### config.mk
export PLATFORM = asap7
export DESIGN_NAME = status_display_arbiter
export DESIGN_NICKNAME = d
export VERILOG_FILES = /design/src/rtl/status_pkg.sv /design/src/rtl/status_display_arbiter_rr_picker.sv /design/src/rtl/status_display_arbiter.sv
export SDC_FILE = /design/constraint.sdc
export NUM_CORES = 1
export LEC_CHECK = 0
export ABC_AREA = 0
export ABC_CLOCK_PERIOD_IN_PS = 260
export BUFFER_PORTS_ARGS = -buffer_cell BUFx2_ASAP7_75t_R
export CAP_MARGIN = 10
export CORE_ASPECT_RATIO = 1.2
export CORE_MARGIN = 1.2
export CORE_UTILIZATION = 55
export CORNER = BC
export CTS_CLUSTER_DIAMETER = 15
export CTS_CLUSTER_SIZE = 24
export DETAILED_ROUTE_END_ITERATION = 10
export GPL_TIMING_DRIVEN = 0
export PLACE_DENSITY = 0.88
export SLEW_MARGIN = 10
export SYNTH_ARGS = -nofsm -noshare
export SYNTH_HDL_FRONTEND = slang
export SYNTH_SLANG_ARGS = --single-unit
### constraint.sdc
# times in ps, capacitances in fF
create_clock -name clock -period 260 [get_ports clock]
set_clock_uncertainty 20 [all_clocks]
set_input_delay 13 -clock clock [delete_from_list [all_inputs] [get_ports clock]]
set_output_delay 13 -clock clock [all_outputs]
set_load 5 [all_outputs]
### src/rtl/status_pkg.sv
// Shared types and constants for the status display arbiter.
package status_pkg;

    // Display FSM: IDLE waits for a request, SHOW holds the code, DONE acks.
    typedef enum logic [1:0] {
        IDLE = 2'd0,
        SHOW = 2'd1,
        DONE = 2'd2
    } state_t;

    // Status codes understood by the sevensegment decoder.
    localparam logic [3:0] OK_CODE   = 4'b1111;
    localparam logic [3:0] FAIL_CODE = 4'b0000;
    localparam logic [3:0] IDLE_CODE = 4'b1010;

endpackage : status_pkg

### src/rtl/status_display_arbiter_rr_picker.sv
// Round-robin picker: first set request at or above the pointer, wrapping.
// Purely combinational; the caller registers the result.
module rr_picker #(
    parameter int NUM_REQ = 3,
    localparam int IDW = $clog2(NUM_REQ)
) (
    input  logic [NUM_REQ-1:0] req_i,
    input  logic [IDW-1:0]     ptr_i,
    output logic [IDW-1:0]     grant_o,
    output logic               any_o
);

    // Scan offsets from farthest to nearest so the nearest set bit wins.
    always_comb begin
        int idx;
        idx     = 0;
        grant_o = '0;
        any_o   = 1'b0;
        for (int k = NUM_REQ - 1; k >= 0; k--) begin
            idx = (int'(ptr_i) + k) % NUM_REQ;
            if (req_i[idx]) begin
                grant_o = IDW'(idx);
                any_o   = 1'b1;
            end
        end
    end

endmodule : rr_picker

### src/rtl/status_display_arbiter.sv
// Status display arbiter: shares the result / seven-segment / redlight path
// between several requesters with round-robin grants and a fixed dwell time.
// Optional build macro STATUS_BLINK_EN: blink the fault lamp for non-OK codes
// instead of holding it steady.
module status_display_arbiter
    import status_pkg::*;
#(
    parameter int         NUM_REQ     = 3,
    parameter int         HOLD_CYCLES = 1000,
    parameter logic [3:0] OK_CODE     = status_pkg::OK_CODE,
    parameter logic [3:0] IDLE_CODE   = status_pkg::IDLE_CODE,
    localparam int        IDW         = $clog2(NUM_REQ)
) (
    input  logic                 clock,
    input  logic                 reset,
    input  logic [NUM_REQ-1:0]   req_valid,
    input  logic [4*NUM_REQ-1:0] req_code,
    output logic [NUM_REQ-1:0]   req_ack,
    output logic [3:0]           result,
    output logic                 redlight,
    output logic                 busy,
    output logic [IDW-1:0]       active_id
);

    localparam int            CW       = $clog2(HOLD_CYCLES);
    localparam logic [CW-1:0] CNT_LAST = CW'(HOLD_CYCLES - 1);

`ifdef STATUS_BLINK_EN
    // Lamp toggles every quarter of the dwell time, never faster than 1 cycle.
    localparam int            BLINK_CYC  = (HOLD_CYCLES / 4 < 1) ? 1 : HOLD_CYCLES / 4;
    localparam int            BW         = (BLINK_CYC > 1) ? $clog2(BLINK_CYC) : 1;
    localparam logic [BW-1:0] BLINK_LAST = BW'(BLINK_CYC - 1);

    logic [BW-1:0] blink_cnt_q;
    logic          fail_q;
`endif

    state_t               state_q;
    logic [CW-1:0]        cnt_q;
    logic [IDW-1:0]       ptr_q;
    logic [IDW-1:0]       active_q;
    logic [3:0]           result_q;
    logic                 red_q;
    logic                 busy_q;
    logic [NUM_REQ-1:0]   ack_q;

    logic [NUM_REQ-1:0][3:0] codes;
    logic [IDW-1:0]          pick_idx;
    logic                    pick_any;
    logic [3:0]              pick_code;
    logic [NUM_REQ-1:0]      ack_d;
    logic [IDW-1:0]          ptr_d;

    assign codes = req_code;

    rr_picker #(
        .NUM_REQ (NUM_REQ)
    ) u_pick (
        .req_i   (req_valid),
        .ptr_i   (ptr_q),
        .grant_o (pick_idx),
        .any_o   (pick_any)
    );

    // Code of the winning requester, the ack one-hot and the next rr pointer.
    always_comb begin
        pick_code        = codes[pick_idx];
        ack_d            = '0;
        ack_d[active_q]  = 1'b1;
        ptr_d            = (active_q == IDW'(NUM_REQ - 1)) ? '0 : active_q + IDW'(1);
    end

    // Display FSM with all outputs registered.
    always_ff @(posedge clock) begin
        if (reset) begin
            state_q     <= IDLE;
            cnt_q       <= '0;
            ptr_q       <= '0;
            active_q    <= '0;
            result_q    <= IDLE_CODE;
            red_q       <= 1'b0;
            busy_q      <= 1'b0;
            ack_q       <= '0;
`ifdef STATUS_BLINK_EN
            blink_cnt_q <= '0;
            fail_q      <= 1'b0;
`endif
        end else begin
            ack_q <= '0;
            case (state_q)
                IDLE: begin
                    if (pick_any) begin
                        // Code is latched here and ignored afterwards.
                        result_q    <= pick_code;
                        active_q    <= pick_idx;
                        red_q       <= (pick_code != OK_CODE);
                        busy_q      <= 1'b1;
                        cnt_q       <= '0;
                        state_q     <= SHOW;
`ifdef STATUS_BLINK_EN
                        blink_cnt_q <= '0;
                        fail_q      <= (pick_code != OK_CODE);
`endif
                    end
                end
                SHOW: begin
                    if (cnt_q == CNT_LAST) begin
                        state_q <= DONE;
                        ack_q   <= ack_d;
                    end else begin
                        cnt_q <= cnt_q + CW'(1);
                    end
`ifdef STATUS_BLINK_EN
                    if (fail_q) begin
                        if (blink_cnt_q == BLINK_LAST) begin
                            blink_cnt_q <= '0;
                            red_q       <= ~red_q;
                        end else begin
                            blink_cnt_q <= blink_cnt_q + BW'(1);
                        end
                    end
`endif
                end
                DONE: begin
                    // Ack was visible this cycle; release the display.
                    state_q  <= IDLE;
                    result_q <= IDLE_CODE;
                    red_q    <= 1'b0;
                    busy_q   <= 1'b0;
                    ptr_q    <= ptr_d;
                end
                default: state_q <= IDLE;
            endcase
        end
    end

    assign req_ack   = ack_q;
    assign result    = result_q;
    assign redlight  = red_q;
    assign busy      = busy_q;
    assign active_id = active_q;

endmodule : status_display_arbiter

==> results of run 1 <==
kinds of logic (layout without fill, tap and decap cells):
kind of cell | count (synthesis) | after routing | synth area share [%]
DFF | 25 | 25 | 37.4
AOI/OAI and AO/OA | 34 | 34 | 23.5
xor gates and xnor gates | 4 | 4 | 3.51
buffers and inverters | 32 | 74 | 8.00
and+or+nand+nor | 58 | 58 | 27.7
cell type report:
| class | count | area [µm²] | area share, % |
|---|---|---|---|
| Clock buffer | 4 | 0.452 | 1.88 |
| Tap cell | 46 | 1.34 | 5.57 |
| Timing Repair Buffer | 38 | 2.77 | 11.5 |
| Multi-Input combinational cell | 96 | 10.7 | 44.3 |
| Buffer | 5 | 0.379 | 1.57 |
| Sequential cell | 25 | 7.29 | 30.3 |
| Inverter | 27 | 1.18 | 4.91 |
Yosys cell counts, types with 2 or more instances:
cell type	number
OR3x2	2
AND2x2	10
OA211x2	6
OR3x1	4
BUFx2	4
AO21x1	5
NAND2x1	16
OR4x1	4
OAI22x1	3
AOI211x1	2
DFFHQNx1	25
AO32x1	2
INVx1	27
AND3x1	10
AOI21x1	2
XNOR2x1	2
OAI21x1	3
AO31x2	4
NOR2x1	6
OA21x2	4
metal layers:
| metal | part of all wire [%] | routed length [µm] | vias to the layer above | global-route usage [%] |
|---|---|---|---|---|
| M3 | 58 | 205 | 57 | 16.2 |
| M1 | - | - | 595 | - |
| M5 | 4.8 | 17 | 0 | 3.58 |
| M2 | 30 | 106 | 760 | 10.8 |
| M7 | 0 | 0 | - | 0 |
| M4 | 7.3 | 26 | 17 | 2.42 |
| M6 | 0 | 0 | 0 | 0 |
worst register-to-register path: stages (launching register included):
cell and delay, ps:
DFFHQNx1 53, OR3x2 34, OR5x1 34, BUFx3 18, AOI21x1 24, OR3x1 19, XOR2x2 25, AND2x4 13
registers in the layout, summed over array words and instances (netlist names):
signal     flops
cnt_q         10
state_q        2
redlight       1
req_ack        3
ptr_q          2
active_id      2
result         4
busy           1
final timing paths:
check	startpoint	slack (ps)	end	cells past startpoint
worst min-delay path	req_code[3]	0.7	result[3]$_SDFFE_PP1P_	5
worst max register to register	cnt_q[0]$_SDFFE_PP0P_	16	cnt_q[9]$_SDFFE_PP0P_	7
worst min register to register	busy$_SDFFE_PP0P_	22	busy$_SDFFE_PP0P_	1
worst max-delay path	cnt_q[0]$_SDFFE_PP0P_	16	cnt_q[9]$_SDFFE_PP0P_	7
power by group:
part	switching, W	total [W]	internal, W
clock	0.0000453	0.0000874	0.0000421
sequential	0.00000492	0.000156	0.000151
combinational	0.0000360	0.0000656	0.0000296
stage by stage:
step,instances,worst slack [ps],power (W)
2_1_floorplan,153,23.2,0.000207
4_1_cts,241,16.7,0.000309
3_5_place_dp,225,14.7,0.000223
5_1_grt,241,9.83,0.000316
3_3_place_gp,225,15.5,0.000221
6_report,241,16.3,0.000309
==> impl_metrics.yaml, run 1 <==
critical_path:
  crit_type: "reg2reg"
  cp_data_arrival_time_ps: 256
  path_delay_family: "simple AND/OR/NAND/NOR gates"
  required_ps: 273
  crit_fanout: 7
  critPathCaptureType: "register"
  path_cells: "OR3x2, OR5x1, BUFx3, AOI21x1, OR3x1, XOR2x2, AND2x4"
  startpoint_type: "register"
  cp_slowest_stage_delay_ps: 53
  critPathBufInv: 1
  slowest_stage: "DFFHQNx1"
placement:
  dp_hpwl_um: 292
  place_area_um2: 22.7
  gp_congestion: 0.488
  port_buffers: 26
global_route:
  first_global_vias: 1500
  grt_max_degree: 15
  grt_pass1_wl_um: 607
  grt-ovfl-total: 0
  grt_usage_pct: 6.87
hold_path:
  min_path_type: "in2reg"
clocking:
  ctsResizeCount: 0
  hold_buffers: 12
  cts.htree.levels: 1
  insertion_delay_ps: 37
  cts_root_buffer: "BUFx2"
  postCtsSetupBuffers: 0
  path_clk_slew_ps: 32
  cts_tree: "built"
  cts_buffer_depth: 2
  cts_sinks: 25
  numCtsBuffers: 3
run_status:
  status: "completed"
timing:
  fin_crit_ps: 244
  fmax_mhz: 4100
  finalSetupViolCount: 0
  worst_slew_margin_rel_pct: 79.8
  hold_violations: 0
  drv_slew: 0
  whs_ps: 0.654
  fin_crit_sh_pct: 93.7
  worst_slew_pin_slew_ps: 64.6
  fin_tns_setup_ps: 0
  rsz0062_at_grt: "no"
synth:
  syn_avg_cell_area_um2: 0.128
  synthFlopType: "DFFHQNx1"
  syn_nets: 170
  synthTopCellsByArea: "DFFHQNx1 (37%), NAND2x1 (7.2%), INVx1 (6.1%)"
  ys_warn_count: 1
  async_reset_ff_share_pct: 0
  syn_inst: 153
  ys_seq_elements: 25
  yosysSeqAreaShare_pct: 37.4
  netlist_area_um2: 19.5
  ys_types: 32
  synth_top_cell_by_area: "DFFHQNx1"
  synth.top_cell.area_share_pct: 37.4
die:
  rows: 23
  die_w_um: 7.84
  fp.dieH_um: 8.92
  core_um2: 33.2
  start_util_pct: 58.8
  num_io_pins: 28
  die_area_um2: 69.9
final_layout:
  drive_above_1_share_pct: 40.5
  final_core_util_pct: 72.5
  mostFrequentLayoutCells: "BUFx2 (45), INVx1 (27), DFFHQNx1 (25)"
  finalNetCount: 213
  fill_cells: 165
  antenna_cells: 0
  synthToLayoutAreaGrowth_pct: 23.4
  fin_area_um2: 24.1
  layout_commonest_cell: "BUFx2"
power:
  vdd_drop_max_v: 0.00806
  power_density_mw_per_mm2: 12800
  cellLeakagePower_nw: 14.1
detailed_routing:
  routed_wl_um: 355
  dr.pass1.iters: 3
  via_count: 1429
  drtIter0Drc: 15
  viasPerCell: 5.93
  drc: 0
  ant_nets: 0
  wl_per_cell_um: 1.47
run:
  max_cap_violations: 0
Power figures use the tool's default switching activity.
==> run 2, diff against run 1 <==
CORE_ASPECT_RATIO = not set   (was 1.2)
==> impl_metrics.yaml, run 2 (same netlist as run 1, synthesis figures left out) <==
critical_path:
  r2r_start: "cnt_q[0]$_SDFFE_PP0P_"
  crit_fanout: 7
  crit_type: "reg2reg"
  startpoint: "cnt_q[0]$_SDFFE_PP0P_"
  critPathCaptureType: "register"
  startpoint_type: "register"
  required_ps: 270
  cp_data_arrival_time_ps: 256
global_route:
  grt_max_degree: 14
  use_m4_pct: 2.94
  first_global_vias: 1466
  grt_pass1_wl_um: 603
  m2_usage_pct: 13.2
  grt_usage_pct: 6.64
  use_m3_pct: 13.5
  grt-ovfl-total: 0
  top_usage_layer: "M3"
clocking:
  numCtsBuffers: 3
  ctsResizeCount: 0
  cts_buffer_depth: 2
  cts_tree: "built"
  insertion_delay_ps: 37
  path_clk_slew_ps: 30
  postCtsSetupBuffers: 0
  cts.htree.levels: 1
  cts_sinks: 25
  cts_root_buffer: "BUFx2"
final_layout:
  fill_cells: 179
  finalNetCount: 211
  antenna_cells: 0
  synthToLayoutAreaGrowth_pct: 21.2
  largest_reg_flops: 10
  drive_above_1_share_pct: 39.9
  layout_commonest_cell: "BUFx2"
  mostFrequentLayoutCells: "BUFx2 (44), INVx1 (27), DFFHQNx1 (25)"
  regMostFlops: "cnt_q"
power:
  p_int_w: 0.000201
  p_comb_share_pct: 22.9
  cellLeakagePower_nw: 13.8
  switching_share_pct: 29.4
  p_sw_w: 0.0000835
  vdd_drop_max_v: 0.00751
  power_density_mw_per_mm2: 12000
  p_clk_share_pct: 22.2
  pwr-share-seq_pct: 54.9
timing:
  drv_slew: 0
  rsz0062_at_grt: "no"
  fmax_mhz: 4070
  setup_ws_ps: 14.4
  fin_crit_ps: 246
  fin_tns_setup_ps: 0
  whs_ps: -0.258
  hold_violations: 1
  worst_slew_pin_slew_ps: 67.0
  worst_slew_margin_rel_pct: 79.1
  finalSetupViolCount: 0
  fin_crit_sh_pct: 94.5
detailed_routing:
  drtIter0Drc: 26
  routed_wl_um: 359
  wl_per_cell_um: 1.53
  via_count: 1452
  ant_nets: 0
  viasPerCell: 6.18
  dr.pass1.iters: 2
  drc: 0
placement:
  port_buffers: 26
  pre_cts_ws_ps: 14.7
  gp_congestion: 0.491
  dp_hpwl_um: 281
die:
  start_util_pct: 58.5
  num_io_pins: 28
  fp.dieH_um: 8.36
  rows: 21
  die_w_um: 8.36
  core_um2: 33.4
  die_area_um2: 69.8
hold_path:
  min_path_type: "in2reg"
  min-delay-start: "req_code[1]"
run_status:
  status: "finished with violations"
  violations: "negative hold slack"
run:
  max_cap_violations: 0
-- run 2: what timing repair did --
| item | 4_1_cts | 5_1_grt |
|---|---|---|
| endpoints found under the setup margin | 0 | 0 |
| hold endpoints to repair | 13 | 0 |
| hold buffers | 10 | 0 |
-- run 2: worst paths after layout --
kind,to,slack [ps],cells past startpoint
max,cnt_q[9]$_SDFFE_PP0P_,14,7
min,result[1]$_SDFFE_PP1P_,-0.3,5
max reg2reg,cnt_q[9]$_SDFFE_PP0P_,14,7
min reg2reg,busy$_SDFFE_PP0P_,22,1
-- run 2: worst max-delay path, cell delays in order (launching register included) --
cell and delay [ps]:
DFFHQNx1 52, OR3x2 35, OR5x1 33, BUFx3 18, AOI21x1 23, OR3x1 18, XOR2x2 25, AND2x4 13
-- run 2: final cells by class --
| cell class | instances | area, µm² | share of cell area, % |
|---|---|---|---|
| timing repair buffer | 36 | 2.62 | 11.1 |
| sequential | 25 | 7.29 | 30.8 |
| multi-input combinational | 96 | 10.7 | 45.1 |
| inverter | 27 | 1.18 | 4.99 |
| buffer | 5 | 0.379 | 1.60 |
| tap | 42 | 1.22 | 5.18 |
| clock buffer | 4 | 0.292 | 1.23 |
-- run 2: metal layers --
metal / wire length, µm / part of all wire (%) / up-vias
M1: - / - / 591
M4: 30 / 8.4 / 29
M3: 174 / 48 / 76
M5: 27 / 7.5 / 0
M7: 0 / 0 / -
M6: 0 / 0 / 0
M2: 126 / 35 / 756
-- run 2: power groups by stage --
stage	registers, W	clock network [W]	logic, W
after floorplan	0.000161	0	0.0000457
after global placement	0.000161	0	0.0000597
after detailed placement	0.000162	0	0.0000609
after CTS	0.000156	0.0000642	0.0000649
after global routing	0.000157	0.0000672	0.0000678
final	0.000156	0.0000632	0.0000650
-- run 2: through the flow --
step | area (µm²) | power [W] | utilization, % | cells
global placement | 22.6 | 0.000221 | 67.8 | 221
detailed placement | 22.6 | 0.000223 | 67.8 | 221
floorplan | 19.5 | 0.000207 | - | 153
finish | 23.6 | 0.000284 | 70.9 | 235
global route | 23.6 | 0.000292 | 70.9 | 235
CTS | 23.6 | 0.000285 | 70.9 | 235
==> run 3, diff against run 2 <==
BUFFER_PORTS_ARGS = -buffer_cell BUFx4_ASAP7_75t_R   (was -buffer_cell BUFx2_ASAP7_75t_R)
==> impl_metrics.yaml, run 3 (same netlist as run 1, synthesis figures left out) <==
global_route:
  grt-ovfl-total: 0
  grt_usage_pct: 6.33
  grt_max_degree: 14
  first_global_vias: 1378
  grt_pass1_wl_um: 580
clocking:
  cts_root_buffer: "BUFx2"
  cts_buffer_depth: 2
  cts_sinks: 25
  insertion_delay_ps: 37
  numCtsBuffers: 3
  cts_tree: "built"
  cts.htree.levels: 1
  path_clk_slew_ps: 30
die:
  core_um2: 33.4
  fp.dieH_um: 8.36
  rows: 21
  die_area_um2: 69.8
  start_util_pct: 58.5
  die_w_um: 8.36
  num_io_pins: 28
final_layout:
  fill_cells: 169
  drive_above_1_share_pct: 38.0
  layout_commonest_cell: "INVx1"
  mostFrequentLayoutCells: "INVx1 (27), BUFx4 (26), DFFHQNx1 (25)"
  regMostFlops: "cnt_q"
  finalNetCount: 205
  antenna_cells: 0
  synthToLayoutAreaGrowth_pct: 22.9
  largest_reg_flops: 10
  instances_no_fill: 229
critical_path:
  critPathBufInv: 1
  slowest_stage: "DFFHQNx1"
  path_cells: "OR3x2, OR5x1, BUFx3, AOI21x1, OR3x1, XOR2x2, AND2x4"
  cp_data_arrival_time_ps: 257
  reg2regPathDepth: 7
  timing.rr.end: "cnt_q[9]$_SDFFE_PP0P_"
  path_delay_family: "simple AND/OR/NAND/NOR gates"
  r2r_slack_ps: 15
  critPathCaptureType: "register"
  startpoint: "cnt_q[0]$_SDFFE_PP0P_"
  startpoint_type: "register"
  crit_fanout: 7
  r2r_start: "cnt_q[0]$_SDFFE_PP0P_"
  crit_type: "reg2reg"
  cp_slowest_stage_delay_ps: 53
  required_ps: 273
detailed_routing:
  drc: 0
  drtIter0Drc: 13
  via_count: 1410
  viasPerCell: 6.16
  wl_per_cell_um: 1.52
  ant_nets: 0
  dr.pass1.iters: 2
  routed_wl_um: 348
timing:
  worst_slew_pin_slew_ps: 66.9
  finalSetupViolCount: 0
  fin_tns_setup_ps: 0
  hold_violations: 0
  drv_slew: 0
  fin_crit_ps: 245
  fin_crit_sh_pct: 94.2
  whs_ps: 3.94
  worst_slew_margin_rel_pct: 79.1
  fmax_mhz: 4080
  rsz0062_at_grt: "no"
power:
  p_clk_share_pct: 22.2
  pwr-share-seq_pct: 54.3
  p_sw_w: 0.0000834
  p_comb_share_pct: 23.5
  power_density_mw_per_mm2: 12000
  switching_share_pct: 29.0
  vdd_drop_max_v: 0.00814
  p_int_w: 0.000204
  cellLeakagePower_nw: 14.5
hold_path:
  min_path_type: "in2reg"
  min_to: "result[2]$_SDFFE_PP0P_"
  whs_path_depth: 5
  min-delay-start: "req_code[2]"
placement:
  port_buffers: 26
  gp_congestion: 0.484
  dp.cells: 221
  dp_hpwl_um: 276
run:
  max_cap_violations: 0
run_status:
  status: "completed"
run 3: how the worst max path moves through the flow:
stage | to | slack [ps] | cells past startpoint
2_1_floorplan | cnt_q[9]$_SDFFE_PP0P_ | 23 | 7
3_3_place_gp | cnt_q[9]$_SDFFE_PP0P_ | 15 | 7
3_5_place_dp | cnt_q[9]$_SDFFE_PP0P_ | 14 | 7
4_1_cts | cnt_q[9]$_SDFFE_PP0P_ | 16 | 7
5_1_grt | cnt_q[3]$_SDFFE_PP0P_ | 9 | 7
6_report | cnt_q[9]$_SDFFE_PP0P_ | 15 | 7
run 3: what timing repair did:
action                                  CTS  global route
resized for setup                         0             0
setup buffers                             0             0
endpoints found under the setup margin    0             0
hold endpoints to repair                  9             0
hold buffers                              4             0
run 3: worst min-delay path, cell delays in order:
cell and delay [ps]:
BUFx4 16, NAND2x1 9, AO31x2 17, OAI22x1 6, AND2x2 13
run 3: final cells by class:
| type | instances | area, µm² | area share, % |
|---|---|---|---|
| clock buffers | 4 | 0.292 | 1.22 |
| inverters | 27 | 1.18 | 4.93 |
| repair buffers | 30 | 2.95 | 12.3 |
| multi-input cells | 96 | 10.7 | 44.5 |
| flip-flops and latches | 25 | 7.29 | 30.4 |
| well taps | 42 | 1.22 | 5.11 |
| plain buffers | 5 | 0.379 | 1.58 |
run 3: metrics by stage:
step	instance area [µm²]	total power, W	setup slack (ps)	utilization (%)
after global placement	23.4	0.000227	15.1	70.1
final	24.0	0.000288	15.0	71.8
after CTS	24.0	0.000288	16.2	71.8
after detailed placement	23.4	0.000228	13.7	70.1
after floorplan	19.5	0.000207	23.2	-
after global routing	24.0	0.000294	8.89	71.8
run 3: metal layers:
| metal | up-vias | track usage, % | routed length (µm) |
|---|---|---|---|
| M7 | - | 0 | 0 |
| M6 | 0 | 0 | 0 |
| M5 | 0 | 2.55 | 22 |
| M4 | 19 | 2.22 | 27 |
| M3 | 67 | 12.2 | 161 |
| M2 | 745 | 14.1 | 137 |
| M1 | 579 | - | - |
run 3: power groups by stage:
stage | combinational [W] | sequential [W] | clock, W
5_1_grt | 0.0000705 | 0.000157 | 0.0000672
6_report | 0.0000677 | 0.000156 | 0.0000638
4_1_cts | 0.0000678 | 0.000156 | 0.0000641
3_5_place_dp | 0.0000665 | 0.000162 | 0
3_3_place_gp | 0.0000655 | 0.000161 | 0
2_1_floorplan | 0.0000457 | 0.000161 | 0
